[src/rtl/memref_arb_pkg.sv]
// memref_arb_pkg: requester index type, grant-counter width and the round-robin pick function
package memref_arb_pkg;

    typedef logic [2:0] req_idx_t;

    typedef struct packed {
        logic     vld;
        req_idx_t idx;
    } pick_t;

    localparam int CNT_W = 16;

    // Scans downward so the requester closest to ptr (modulo n) is written last and wins.
    function automatic pick_t rr_pick(input logic [7:0] req, input req_idx_t ptr, input int n);
        pick_t p;
        int    s;
        p = '0;
        for (int k = 7; k >= 0; k--) begin
            s = (int'(ptr) + k) % n;
            if (k < n && req[s[2:0]]) p = '{vld: 1'b1, idx: s[2:0]};
        end
        return p;
    endfunction

endpackage

[src/rtl/memref_rd_arbiter_rr_select.sv]
// rr_select: combinational priority rotate turning a request vector and rr pointer into a one-hot grant
module rr_select
    import memref_arb_pkg::*;
#(
    parameter int N = 4
) (
    input  logic [N-1:0] i_req,
    input  logic [2:0]   i_ptr,
    output logic [N-1:0] o_gnt,
    output logic         o_vld,
    output logic [2:0]   o_idx
);

    pick_t w_pick;

    assign w_pick = rr_pick(8'(i_req), i_ptr, N);
    assign o_vld  = w_pick.vld;
    assign o_idx  = w_pick.idx;
    assign o_gnt  = w_pick.vld ? N'(1) << w_pick.idx : '0;

endmodule

[src/rtl/memref_rd_arbiter.sv]
// memref_rd_arbiter: round-robin read arbiter onto one shared memory port with a 1-deep response tag.
// Define MEMREF_ARB_STATS_EN to build the saturating per-requester grant counters.
module memref_rd_arbiter
    import memref_arb_pkg::*;
#(
    parameter int  NUM_REQ = 4,
    parameter int  WIDTH   = 32,
    parameter int  SIZE    = 8,
    localparam int ADDR_W  = $clog2(SIZE)
) (
    input  logic                      i_clk,
    input  logic                      i_rst_n,
    input  logic [NUM_REQ-1:0]        i_req,
    input  logic [NUM_REQ*ADDR_W-1:0] i_req_addr,
    output logic [NUM_REQ-1:0]        o_gnt,
    output logic                      o_mem_rd_en,
    output logic [ADDR_W-1:0]         o_mem_addr,
    input  logic                      i_mem_dout_valid,
    input  logic [WIDTH-1:0]          i_mem_dout,
    output logic [NUM_REQ-1:0]        o_rsp_valid,
    output logic [WIDTH-1:0]          o_rsp_data,
    output logic                      o_err,
    output logic [NUM_REQ*CNT_W-1:0]  o_grant_cnt
);

    logic [2:0]        r_rr_ptr;
    logic [2:0]        r_tag;
    logic              r_tag_vld;
    logic              r_err;
    logic              r_rst_q;
    logic              w_vld;
    logic [2:0]        w_idx;
    logic [ADDR_W-1:0] w_addr_arr [8];

    // Masking the requests during reset forces gnt, mem_rd_en and the tag capture to zero.
    rr_select #(.N(NUM_REQ)) u_rr_select (
        .i_req (i_req & {NUM_REQ{i_rst_n}}),
        .i_ptr (r_rr_ptr),
        .o_gnt (o_gnt),
        .o_vld (w_vld),
        .o_idx (w_idx)
    );

    for (genvar g = 0; g < 8; g++) begin : g_addr
        if (g < NUM_REQ) begin : g_used
            assign w_addr_arr[g] = i_req_addr[g*ADDR_W +: ADDR_W];
        end else begin : g_pad
            assign w_addr_arr[g] = '0;
        end
    end

    assign o_mem_rd_en = w_vld;
    assign o_mem_addr  = w_vld ? w_addr_arr[w_idx] : '0;
    assign o_rsp_valid = (i_rst_n && i_mem_dout_valid && r_tag_vld) ? NUM_REQ'(1) << r_tag : '0;
    assign o_rsp_data  = i_mem_dout;
    assign o_err       = r_err;

    // r_rst_q masks the first cycle after reset so a read issued just before reset can land silently.
    always_ff @(posedge i_clk) begin
        if (!i_rst_n) begin
            r_rr_ptr  <= '0;
            r_tag     <= '0;
            r_tag_vld <= 1'b0;
            r_err     <= 1'b0;
            r_rst_q   <= 1'b1;
        end else begin
            r_rst_q   <= 1'b0;
            r_tag_vld <= w_vld;
            if (w_vld) begin
                r_tag    <= w_idx;
                r_rr_ptr <= (w_idx == 3'(NUM_REQ - 1)) ? 3'd0 : w_idx + 3'd1;
            end
            r_err <= r_err | (i_mem_dout_valid & ~r_tag_vld & ~r_rst_q) | (r_tag_vld & ~i_mem_dout_valid);
        end
    end

`ifdef MEMREF_ARB_STATS_EN
    for (genvar c = 0; c < NUM_REQ; c++) begin : g_cnt
        logic [CNT_W-1:0] r_cnt;
        always_ff @(posedge i_clk) begin
            if (!i_rst_n) r_cnt <= '0;
            else if (o_gnt[c] && r_cnt != '1) r_cnt <= r_cnt + CNT_W'(1);
        end
        assign o_grant_cnt[c*CNT_W +: CNT_W] = r_cnt;
    end
`else
    assign o_grant_cnt = '0;
`endif

endmodule

[config.mk]
export PLATFORM = asap7
export DESIGN_NAME = memref_rd_arbiter
export DESIGN_NICKNAME = d
export VERILOG_FILES = /design/src/rtl/memref_arb_pkg.sv /design/src/rtl/memref_rd_arbiter_rr_select.sv /design/src/rtl/memref_rd_arbiter.sv
export SDC_FILE = /design/constraint.sdc
export NUM_CORES = 1
export LEC_CHECK = 0
export ABC_CLOCK_PERIOD_IN_PS = 510
export BUFFER_PORTS_ARGS = -buffer_cell BUFx2_ASAP7_75t_R
export CORE_MARGIN = 1.2
export CORE_UTILIZATION = 40
export CORNER = BC
export CTS_BUF_LIST = BUFx16f_ASAP7_75t_R
export DETAILED_ROUTE_END_ITERATION = 10
export GPL_TIMING_DRIVEN = 0
export MAX_ROUTING_LAYER = M5
export PLACE_DENSITY = 0.95
export SLEW_MARGIN = 20
export SYNTH_ARGS = -nofsm -noshare
export SYNTH_HDL_FRONTEND = slang
export SYNTH_SLANG_ARGS = --single-unit
[constraint.sdc]
# times in ps, capacitances in fF
create_clock -name i_clk -period 510 [get_ports i_clk]
set_input_delay 0 -clock i_clk [delete_from_list [all_inputs] [get_ports i_clk]]
set_output_delay 0 -clock i_clk [all_outputs]
set_load 5 [all_outputs]
==> results of run 1 <==
## layout make-up
class                   instances  area, µm²  share of cell area, %
multi-input cells              79       8.09                   28.9
plain buffers                 101       7.45                   26.6
repair buffers                 64       4.67                   16.7
tie cells                      64       2.80                   10.0
flip-flops and latches          7       2.04                   7.30
well taps                      48       1.40                   5.00
clock buffers                   3      0.962                   3.44
inverters                      12      0.525                   1.88
clock inverters                 1     0.0437                  0.156
## worst reg2reg max path: stages, from the launching register on
cell and delay, ps:
DFFHQNx1_ASAP7_75t_R 53, AND2x4_ASAP7_75t_R 26, AO33x2_ASAP7_75t_R 32, OR3x1_ASAP7_75t_R 27, AO221x2_ASAP7_75t_R 31, OA21x2_ASAP7_75t_R 19
AND2x2_ASAP7_75t_R 17, OR3x1_ASAP7_75t_R 20
## logic make-up after synthesis
logic type,after synthesis
buffers and inverters,113
and+or+nand+nor,49
AOI/OAI and AO/OA,30
DFF,7
other,1
## path summary, 6_finish.rpt
check | from | end | slack (ps) | depth (start not counted)
max | r_rr_ptr[1] | o_mem_addr[0] | 230 | 8
min | i_rst_n | r_rst_q | 7 | 4
max reg2reg | r_rr_ptr[1] | r_rr_ptr[1] | 280 | 7
min reg2reg | r_rst_q | o_err | 48 | 2
## state kept, by name, summed over array words and instances (netlist names)
| register | flops |
|---|---|
| o_err | 1 |
| r_rr_ptr | 2 |
| r_rst_q | 1 |
| r_tag | 2 |
| r_tag_vld | 1 |
## power by group
group / leakage, nW / internal, mW / switching [mW]
Sequential: 1.10 / 0.0268 / 0.00578
Clock: 0.995 / 0.0538 / 0.0131
Combinational: 15.1 / 0.0635 / 0.0860
Total: 17.2 / 0.144 / 0.105
## Yosys cell counts
master                instances
AND2x2_ASAP7_75t_R           14
AO221x2_ASAP7_75t_R           1
AOI21x1_ASAP7_75t_R           2
BUFx6f_ASAP7_75t_R            1
OR4x1_ASAP7_75t_R             2
AO33x2_ASAP7_75t_R            1
AO21x1_ASAP7_75t_R            6
AND2x4_ASAP7_75t_R            1
AO221x1_ASAP7_75t_R           1
INVx1_ASAP7_75t_R            12
OA21x2_ASAP7_75t_R            4
OA211x2_ASAP7_75t_R           5
AO32x1_ASAP7_75t_R            2
TIELOx1_ASAP7_75t_R           1
AO22x1_ASAP7_75t_R            1
OR3x1_ASAP7_75t_R             8
BUFx2_ASAP7_75t_R            99
AND3x1_ASAP7_75t_R           13
BUFx3_ASAP7_75t_R             1
NAND2x1_ASAP7_75t_R           3
NOR2x1_ASAP7_75t_R            6
AND4x1_ASAP7_75t_R            1
OR2x2_ASAP7_75t_R             1
OAI21x1_ASAP7_75t_R           2
AOI22x1_ASAP7_75t_R           3
DFFHQNx1_ASAP7_75t_R          7
AO211x2_ASAP7_75t_R           2
## layer usage
| layer | part of all wire, % | routed length (µm) | GRT usage, % |
|---|---|---|---|
| M7 | 0 | 0 | - |
| M5 | 15 | 81 | 7.17 |
| M6 | 0 | 0 | - |
| M3 | 38 | 199 | 12.2 |
| M4 | 11 | 57 | 4.09 |
| M2 | 36 | 190 | 14.0 |
## per-stage QoR
step	cell area, µm²	util, %	worst slack, ps
final	28.0	65.0	230
after global routing	28.0	65.0	225
after CTS	28.0	65.0	231
after detailed placement	26.8	62.2	261
after global placement	26.8	62.2	262
after floorplan	20.9	-	278
## what timing repair did
item / 4_1_cts / 5_1_grt
endpoints found under the hold margin: 2 / 0
setup endpoints to repair: 0 / 0
hold buffers: 3 / 0
==> results by stage, run 1 <==
Global routing:
- Entering global routing, the biggest net connects 11 pins.
- The total congestion overflow is 0.
- The via count of the first global-routing pass is 1782.
- The wire length of the first global-routing pass is 803 µm.
- The global-route usage over all layers is 9.74%.

Synthesis:
- The adder and majority cell fraction of the synthesized area is 0%.
- The number of warnings reported in the yosys synthesis log is 1.
- The mean instance size in the synthesized netlist is 0.0908 µm².
- By area, the combinational part of the netlist is dominated by buffers and inverters.
- Summing the areas of all and, or, nand and nor instances in the mapped netlist gives 24.2% of the synthesized area.
- The synthesized design devotes to its leading area cell type 39.8% of total area.
- The synthesized netlist contains 27 unique library cells.
- After synthesis, flip-flops and latches occupy 11.2% of the total area.
- After Yosys synthesis, XOR and XNOR cells account for 0% of the synthesized area.
- Of all cell types, the one taking the most synthesized area is BUFx2_ASAP7_75t_R.
- Yosys attributes the largest share of cell area to BUFx2_ASAP7_75t_R, DFFHQNx1_ASAP7_75t_R, AND2x2_ASAP7_75t_R.
- The mapped netlist covers 18.2 µm².
- The register bit total from synthesis is 7.
- The synthesized instance count is 200.
- The share of the synthesized area in compound gates (AO/OA/AOI/OAI) is 20.4%.

STA:
- At the pin with the least slew margin, the transition time is 57.8 ps.
- The portion of the clock cycle consumed by the worst path in the final layout is 54.9%.
- Hold timing on the final database bottoms out at a slack of 6.68 ps.
- Setup violations remaining at the end of the flow were counted as 0.
- Setup repair after global routing left no endpoint under its margin.
- The worst clock skew is 0.801 ps.
- Static timing analysis puts the maximum clock frequency at 3570 MHz.
- The number of failing hold endpoints at the final stage was 0.
- The final critical path time including I/O delays and setup is 280 ps.
- The total negative slack for setup checks is 0 ps.
- The remaining max-slew budget at the tightest pin is 81.9%.
- The final count of pins violating max slew came to 0.

Clocking:
- The total number of H-tree levels is 1.
- The TritonCTS sink count is 7.
- The root buffer cell is BUFx16f_ASAP7_75t_R.
- Clock tree synthesis inserted a total of 3 buffers.
- The post-CTS resize count is 0.
- The latest clock arrival within the worst-skew pair is 27 ps.
- After clock tree synthesis, the setup repair step added 0 buffers.
- TritonCTS built the clock tree.
- The number of buffers between clock root and the deepest sink is 2.
- The clock slew at the register clock pins of the worst setup and hold paths is 6 ps.

Floorplanning:
- After floorplanning, the core was divided into 24 placement rows.
- The initial utilization of the core area, before any placement, comes to 42.2%.
- After floorplanning, the core was sized to cover 43.0 µm².
- The die is 9.14 µm wide.
- Pin placement for this block handled 160 I/O pins.
- The die covers 83.5 µm².
- From bottom edge to top edge, the die measures 9.14 µm.

Power:
- In this run the static leakage power is 17.2 nW.
- The total power is 249 µW.
- Power spread over the standard cell area amounts to 8900 nW/µm².
- Across the VDD grid, the largest voltage drop is 2.13 mV.

Critical path:
- Broken down by cell family, the worst path's largest delay share belongs to compound AO/OA/AOI/OAI gates.
- Traced cell by cell, the critical path runs through AND2x4 -> AO33x2 -> OR3x1 -> AO221x2 -> OA211x2 -> AO21x1 -> AO32x1 -> BUFx2.
- STA puts the critical path data required time at 510 ps.
- In this design, the stage delay of the slowest critical-path cell is 53 ps.
- The worst setup path is captured at a primary output.
- The number of buffers and inverters on the critical path is 1.
- The critical path in this run is classified as register to primary output.
- The largest individual stage delay along the critical path comes from the cell DFFHQNx1_ASAP7_75t_R.
- The data arrival time of the worst path is 280 ps.
- The peak fanout along the critical path is 6.
- The worst setup path is launched from a register.

Detailed routing:
- Dividing the detail-routed wire length by the instance count gives 1.39 µm.
- The count of routing violations after the opening detailed-route iteration is 25.
- The via-per-instance ratio is 4.91.
- The antenna violation net count after detailed routing is 0.
- The final layout contains routed wiring with a total length of 528 µm.
- The via count is 1861.
- In the routed design, unresolved DRC markers number 0.
- The first detailed-routing pass ran for 4 iterations.

Placed design:
- The number of buffers added on ports is 61.
- The cell count after placement is 372.
- Once detailed placement completed, the half-perimeter wirelength came to 474 µm.
- Routability-driven placement finished with a final weighted congestion of 0.555.

Layout:
- The number of non-filler instances in the completed layout is 379.
- At the end of the flow, the number of nets in the layout was 383.
- 0 antenna diodes ended up in the layout.
- The top cell types in the final layout, fill and taps aside, are BUFx2_ASAP7_75t_R, TIELOx1_ASAP7_75t_R, AND2x2_ASAP7_75t_R.
- Counting the fill cells in the layout gives 260.
- The share of post-route cells with drive strength above 1 is 59.5%.
- Compared with the post-synthesis result, the final layout area differs by 54.1%.
- The library cell used most frequently in the layout, excluding fill and tap cells, is BUFx2_ASAP7_75t_R.

Run:
- The number of maximum-capacitance constraint violations is 0.

Status:
- The run finished with clean final reports.

Min path:
- The type of the tightest min-delay check is input port to register.
(Power assumes the default switching activity.)
==> inputs of run 2 (changes only) <==
ABC_CLOCK_PERIOD_IN_PS = 235   (was 510)
CORE_UTILIZATION = 33   (was 40)
PLACE_DENSITY = 0.86   (was 0.95)
clock period = 235 ps   (was 510 ps; I/O delays follow)
==> run 2 against run 1 <==
Against the previous run: the run now ends with setup timing unresolved; critical path depth unchanged; clock power is 120% higher; sequential share of layout area down 0.48 points; global-route usage is 0.97 points lower.
==> results by stage, run 2 (same netlist as run 1, synthesis figures left out) <==
Detailed routing:
- The via count is 1884 (was 1861).
- The antenna violation net count after detailed routing is 0 (unchanged).
- The post-route DRC violation count is 0 (unchanged).
- The routed length per placed instance is 1.42 µm (was 1.39 µm).
- The via-per-instance ratio was 4.77 (was 4.91).
- The routed wire length is 560 µm (was 528 µm).
- The count of routing violations after the opening detailed-route iteration is 39 (was 25).
- The length of the first detailed-routing pass in iterations came to 2 (was 4).

Layout:
- The area of all placed cells without fillers is 30.2 µm² (was 28.0 µm²).
- The final net count came to 395 (was 383).
- The utilization after layout is 58.5% (was 65.0%).
- The antenna diode count is 0 (unchanged).
- The number of non-filler instances in the completed layout is 395 (was 379).
- Largest regs: r_rr_ptr x2, r_tag x2 (unchanged).
- Commonest cells after routing, fill and taps aside: BUFx2_ASAP7_75t_R, TIELOx1_ASAP7_75t_R, AND3x1_ASAP7_75t_R (was BUFx2_ASAP7_75t_R, TIELOx1_ASAP7_75t_R, AND2x2_ASAP7_75t_R).
- The area growth from synthesis to layout was 66.2% (was 54.1%).
- The share of post-route cells with drive strength above 1 came to 62.7% (was 59.5%).
- The commonest non-fill, non-tap cell in the layout is BUFx2_ASAP7_75t_R (unchanged).

Critical path:
- The peak fanout along the critical path was 4 (was 6).
- The startpoint-to-endpoint class of the critical path is register to primary output (unchanged).
- The data arrival time of the worst path is 265 ps (was 280 ps).
- The required time at the endpoint of the critical path was 235 ps (was 510 ps).
- The capturing element type of the critical path was a primary output (unchanged).
- The slack of the worst reg-to-reg path is 9 ps (was 280 ps).
- The type of origin of the critical path is a register (unchanged).

Clocking:
- The TritonCTS clock tree is done (unchanged).
- The number of buffers between clock root and the deepest sink is 2 (unchanged).
- The latest clock arrival within the worst-skew pair is 27 ps (about the same).
- The root buffer cell is BUFx16f_ASAP7_75t_R (unchanged).
- The total number of H-tree levels came to 1 (unchanged).
- The clock slew at the register clock pins of the worst setup and hold paths is 6 ps (about the same).
- The TritonCTS sink count was 7 (unchanged).
- The number of buffers added by the clock tree synthesis step came to 3 (unchanged).

Global routing:
- The total congestion overflow is 0 (unchanged).
- The global-route usage over all layers was 8.77% (was 9.74%).
- The wire length of the first global-routing pass is 837 µm (was 803 µm).
- The maximum number of pins on one net before global-route repair is 11 (unchanged).
- The global-route track usage on M4 came to 2.56% (was 4.09%).
- The via count of the first global-routing pass is 1906 (was 1782).
- The M3 track demand over resource came to 10.5% (was 12.2%).
- The fraction of M2 tracks used by global routing was 14.2% (was 14.0%).
- The most used routing layer is M2 (unchanged).

Placed design:
- The cell count after placement came to 376 (was 372).
- The instance area after placement came to 26.9 µm² (was 26.8 µm²).
- The setup slack after placement is -14.2 ps (was 261 ps).
- The number of buffers added on ports is 61 (unchanged).
- The final RePlAce weighted congestion is 0.578 (was 0.555).
- The HPWL after detailed placement came to 483 µm (was 474 µm).

STA:
- The total setup violations reported at the end of the flow came to 6 (was 0).
- The remaining max-slew budget at the tightest pin is 89.1% (was 81.9%).
- The smallest setup slack after layout is -29.7 ps (was 230 ps).
- In the finished design, the share of the clock period the worst path needs comes to 113%.
- For the finished layout, the period the worst path requires is 265 ps.
- The total negative slack for setup checks is -82.1 ps (was 0 ps).
- Setup repair after global routing missed its margin: true (was false).
- The slew at the pin closest to its max-slew limit is 35.0 ps (was 57.8 ps).
- The worst clock skew is 0.556 ps (was 0.801 ps).
- The final count of pins violating max slew is 0 (unchanged).
- The upper clock frequency limit is 3780 MHz.
- The number of failing hold endpoints at the final stage is 0 (unchanged).

Status:
- Result of the run: complete, but fails checks (was finished clean).
- The checks that failed: setup timing.

Power:
- The standby leakage power is 19.4 nW (was 17.2 nW).
- The ratio of total power to cell area is 20800 nW/µm² (was 8900 nW/µm²).
- The maximum resistive drop on vdd is 5.12 mV (was 2.13 mV).

Floorplanning:
- The number of top-level pins is 160 (unchanged).
- The die extent in x is 9.82 µm (was 9.14 µm).
- The core region area is 51.6 µm² (was 43.0 µm²).
- The site row count came to 26 (was 24).
- The die height is 9.82 µm (was 9.14 µm).
- The overall die area came to 96.4 µm² (was 83.5 µm²).
- The initial standard-cell utilization of the core is 35.2% (was 42.2%).

Min path:
- The type of the tightest min-delay check is input port to register (unchanged).

Run:
- The number of maximum-capacitance constraint violations is 0 (unchanged).
## run 2: changes by cell type in the layout (fill, tap and decap cells not counted), sizes merged
cell  previous run  this run
BUF            168       180
## run 2: stage by stage
stage / hold slack (ps) / total power, mW
after floorplan: 8.23 / 0.339
after global placement: 10.0 / 0.390
after detailed placement: 10.2 / 0.393
after CTS: 6.30 / 0.609
after global routing: 8.14 / 0.645
final: 6.99 / 0.626
## run 2: critical path: stages (launching register included)
cell and delay (ps):
DFFHQNx2_ASAP7_75t_R 46, AND2x4_ASAP7_75t_R 18, AO33x2_ASAP7_75t_R 31, OR3x1_ASAP7_75t_R 26
AO221x2_ASAP7_75t_R 32, OA211x2_ASAP7_75t_R 29, AO21x1_ASAP7_75t_R 16, AO32x1_ASAP7_75t_R 21
BUFx3_ASAP7_75t_R 17
## run 2: area by class of cell
cell class / instances / area [µm²]
tie: 64 / 2.80
clock inverter: 1 / 0.0437
clock buffer: 3 / 0.962
buffer: 101 / 7.58
sequential: 7 / 2.06
inverter: 12 / 0.554
timing repair buffer: 76 / 6.25
multi-input combinational: 79 / 8.40
tap: 52 / 1.52
fill: 277 / 21.4
## run 2: final timing paths
path                    start       endpoint  cells after the start
setup / recovery  r_rr_ptr[1]  o_mem_addr[2]                      8
setup reg to reg  r_rr_ptr[0]       r_tag[1]                     12
hold reg to reg       r_rst_q          o_err                      2
hold / removal        i_rst_n        r_rst_q                      4
## run 2: report_power, final
group	leakage (nW)	switching, mW	total [mW]	internal [mW]
registers	1.13	0.00880	0.0680	0.0592
clock network	0.995	0.0274	0.144	0.117
logic	17.3	0.213	0.414	0.201
total	19.4	0.249	0.626	0.377
## run 2: repair_timing
action | 4_1_cts | 5_1_grt
setup endpoints to repair | 7 | 7
resized for setup | 25 | 8
setup buffers | 10 | 2
hold endpoints to repair | 2 | 0
pin swaps | 13 | 7
hold buffers | 3 | 0
## run 2: layer usage
metal	up-vias	wire, µm	part of all wire [%]
M4	88	56	10
M1	786	-	-
M3	194	209	37
M5	0	86	15
M6	0	0	0
M2	816	207	37
M7	-	0	0
==> inputs of run 3 (changes only) <==
SKIP_CTS_REPAIR_TIMING = 1   (was default)
==> run 3 against run 2 <==
Against the previous run: the flow still finishes with violations (setup timing); maximum frequency fell by 0.63%; design area fell by 3.1%; clock-buffer cell count did not move; clock power barely moved; cell count fell by 1.5%; global-route usage fell by 0.46 points; die area did not move; hold slack got worse by 0.15 ps; power fell by 6.0%; clock skew barely moved; sequential share of layout area rose by 0.22 points; critical endpoint is now o_mem_addr[0].
==> results by stage, run 3 (same netlist as run 1, synthesis figures left out) <==
Status:
- Result of the run: complete, but fails checks (unchanged).
- Failing checks: setup timing (unchanged).

STA:
- Setup repair after global routing missed its margin: true (unchanged).
- The final critical path time including I/O delays and setup is 266 ps (was 265 ps).
- The worst-case hold slack came to 6.85 ps (was 6.99 ps).
- The upper clock frequency limit is 3750 MHz (was 3780 MHz).
- The remaining max-slew budget at the tightest pin is 88.8% (was 89.1%).
- The portion of the clock cycle consumed by the worst path in the final layout is 113% (about the same).
- The smallest setup slack after layout was -31.4 ps (was -29.7 ps).
- The total negative slack for setup checks was -81.5 ps (was -82.1 ps).
- The number of failing hold endpoints at the final stage came to 0 (unchanged).
- The total setup violations reported at the end of the flow is 4 (was 6).
- The slew at the pin closest to its max-slew limit is 35.9 ps (was 35.0 ps).
- The final count of pins violating max slew was 0 (unchanged).
- The worst clock skew is 0.513 ps (was 0.556 ps).

Layout:
- The multi-input logic area is 8.22 µm² (was 8.40 µm²).
- Commonest cells after routing, fill and taps aside: BUFx2_ASAP7_75t_R, TIELOx1_ASAP7_75t_R, AND3x1_ASAP7_75t_R (unchanged).
- The count of filler cells inserted in the layout is 282 (was 277).
- The utilization after layout came to 56.7% (was 58.5%).
- The area growth from synthesis to layout came to 61.0% (was 66.2%).
- The share of post-route cells with drive strength above 1 is 61.4% (was 62.7%).
- The number of non-filler instances in the completed layout came to 389 (was 395).
- The commonest non-fill, non-tap cell in the layout is BUFx2_ASAP7_75t_R (unchanged).
- The antenna diode count is 0 (unchanged).
- The area of all placed cells without fillers came to 29.2 µm² (was 30.2 µm²).
- The flip-flop and latch area is 2.06 µm² (unchanged).
- Largest regs: r_rr_ptr x2, r_tag x2 (unchanged).
- The final net count is 389 (was 395).

Detailed routing:
- The wire length on M4 is 56 µm (unchanged).
- The routed length per placed instance came to 1.37 µm (was 1.42 µm).
- The via count is 1851 (was 1884).
- The M2 routed wirelength after detailed routing is 200 µm (was 207 µm).
- The antenna violation net count after detailed routing is 0 (unchanged).
- The length of the first detailed-routing pass in iterations came to 2 (unchanged).
- The post-route DRC violation count was 0 (unchanged).
- The routed wire length is 534 µm (was 560 µm).
- The total length of routed M3 wires is 191 µm (was 209 µm).
- The count of routing violations after the opening detailed-route iteration is 47 (was 39).
- The via-per-instance ratio is 4.76 (was 4.77).

Clocking:
- The number of buffers between clock root and the deepest sink was 2 (unchanged).
- The TritonCTS sink count came to 7 (unchanged).
- The TritonCTS clock tree was done (unchanged).
- The clock slew at the register clock pins of the worst setup and hold paths came to 6 ps (about the same).
- The latest clock arrival within the worst-skew pair is 27 ps (about the same).
- The total number of H-tree levels is 1 (unchanged).
- The root buffer cell was BUFx16f_ASAP7_75t_R (unchanged).
- The number of buffers added by the clock tree synthesis step is 3 (unchanged).

Floorplanning:
- The die height is 9.82 µm (unchanged).
- The overall die area is 96.4 µm² (unchanged).
- The number of top-level pins is 160 (unchanged).
- The site row count came to 26 (unchanged).
- The die extent in x is 9.82 µm (unchanged).
- The initial standard-cell utilization of the core is 35.2% (unchanged).
- The core region area was 51.6 µm² (unchanged).

Min path:
- The destination of the worst hold path is r_rst_q (unchanged).
- The worst hold path stage count was 4 (unchanged).
- The startpoint of the worst hold path is i_rst_n (unchanged).
- The type of the tightest min-delay check is input port to register (unchanged).

Placed design:
- The number of buffers added on ports came to 61 (unchanged).
- The cell count after placement is 376 (unchanged).
- The HPWL after detailed placement was 483 µm (unchanged).
- The final RePlAce weighted congestion was 0.578 (unchanged).
- The setup slack after placement came to -14.2 ps (unchanged).
- The instance area after placement is 26.9 µm² (unchanged).

Global routing:
- The global-route track usage on M4 came to 3.02% (was 2.56%).
- The wire length of the first global-routing pass is 792 µm (was 837 µm).
- The most used routing layer was M2 (unchanged).
- The M3 track demand over resource is 9.44% (was 10.5%).
- The global-route usage over all layers is 8.31% (was 8.77%).
- The fraction of M2 tracks used by global routing is 13.2% (was 14.2%).
- The maximum number of pins on one net before global-route repair was 11 (unchanged).
- The total congestion overflow is 0 (unchanged).
- The via count of the first global-routing pass is 1846 (was 1906).

Critical path:
- The top cell family by delay on the critical path is compound AO/OA/AOI/OAI gates (unchanged).
- The capturing element type of the critical path is a primary output (unchanged).
- The slowest cell on the critical path is DFFHQNx2_ASAP7_75t_R (unchanged).
- The reg-to-reg startpoint is r_rr_ptr[1] (was r_rr_ptr[0]).
- Cells traversed along the worst timing path: AND2x4 -> AO33x2 -> OR3x1 -> AO221x2 -> OA211x2 -> AO21x1 -> AO32x1 -> BUFx3 (unchanged).
- The peak per-stage delay on the critical path is 49 ps (was 46 ps).
- The start point of the critical path was r_rr_ptr[1] (unchanged).
- The startpoint-to-endpoint class of the critical path was register to primary output (unchanged).
- The number of buffers and inverters on the critical path was 1 (unchanged).
- The peak fanout along the critical path is 5 (was 4).
- The type of origin of the critical path is a register (unchanged).
- The required time at the endpoint of the critical path is 235 ps (about the same).
- The cell count of the worst reg-to-reg path was 7 (was 12).
- The capturing point of the worst reg2reg path is r_rr_ptr[1] (was r_tag[1]).
- The slack of the worst reg-to-reg path was 15 ps (was 9 ps).
- The data arrival time of the worst path is 266 ps (was 265 ps).

Power:
- The ratio of total power to cell area is 20100 nW/µm² (was 20800 nW/µm²).
- The standby leakage power was 18.5 nW (was 19.4 nW).
- The maximum resistive drop on vdd is 5.06 mV (was 5.12 mV).
- The total power is 588 µW (was 626 µW).

Run:
- The number of maximum-capacitance constraint violations was 0 (unchanged).
-- run 3: changes by cell type in the layout (fill, tap and decap cells not counted), sizes merged --
cell  delta
BUF      -6
-- run 3: layer usage --
metal,part of all wire (%),vias to the layer above
M2,37,802
M6,0,0
M5,16,0
M4,10,88
M3,36,187
M1,-,774
M7,0,-
-- run 3: power by group --
group	internal (mW)	total, mW	switching (mW)
Combinational	0.175	0.375	0.199
Clock	0.117	0.144	0.0273
Sequential	0.0591	0.0697	0.0106
-- run 3: final cells by class --
| cell class | instances | share of cell area, % |
|---|---|---|
| Tie cell | 64 | 9.58 |
| Timing Repair Buffer | 70 | 18.7 |
| Clock inverter | 1 | 0.150 |
| Buffer | 101 | 25.9 |
| Inverter | 12 | 1.95 |
| Clock buffer | 3 | 3.29 |
| Multi-Input combinational cell | 79 | 28.1 |
| Tap cell | 52 | 5.19 |
| Sequential cell | 7 | 7.04 |
-- run 3: worst min-delay path, cell delays in order --
cell                delay, ps
BUFx2_ASAP7_75t_R          11
BUFx6f_ASAP7_75t_R         13
BUFx2_ASAP7_75t_R          13
INVx1_ASAP7_75t_R           6
-- run 3: worst max path at each step --
stage,to,slack (ps),cells after the start
after detailed placement,o_mem_addr[0],-14,8
after global placement,o_mem_addr[0],-14,8
after CTS,o_mem_addr[2],-44,8
after floorplan,o_mem_addr[0],3,7
after global routing,o_mem_addr[0],-37,8
final,o_mem_addr[0],-31,8
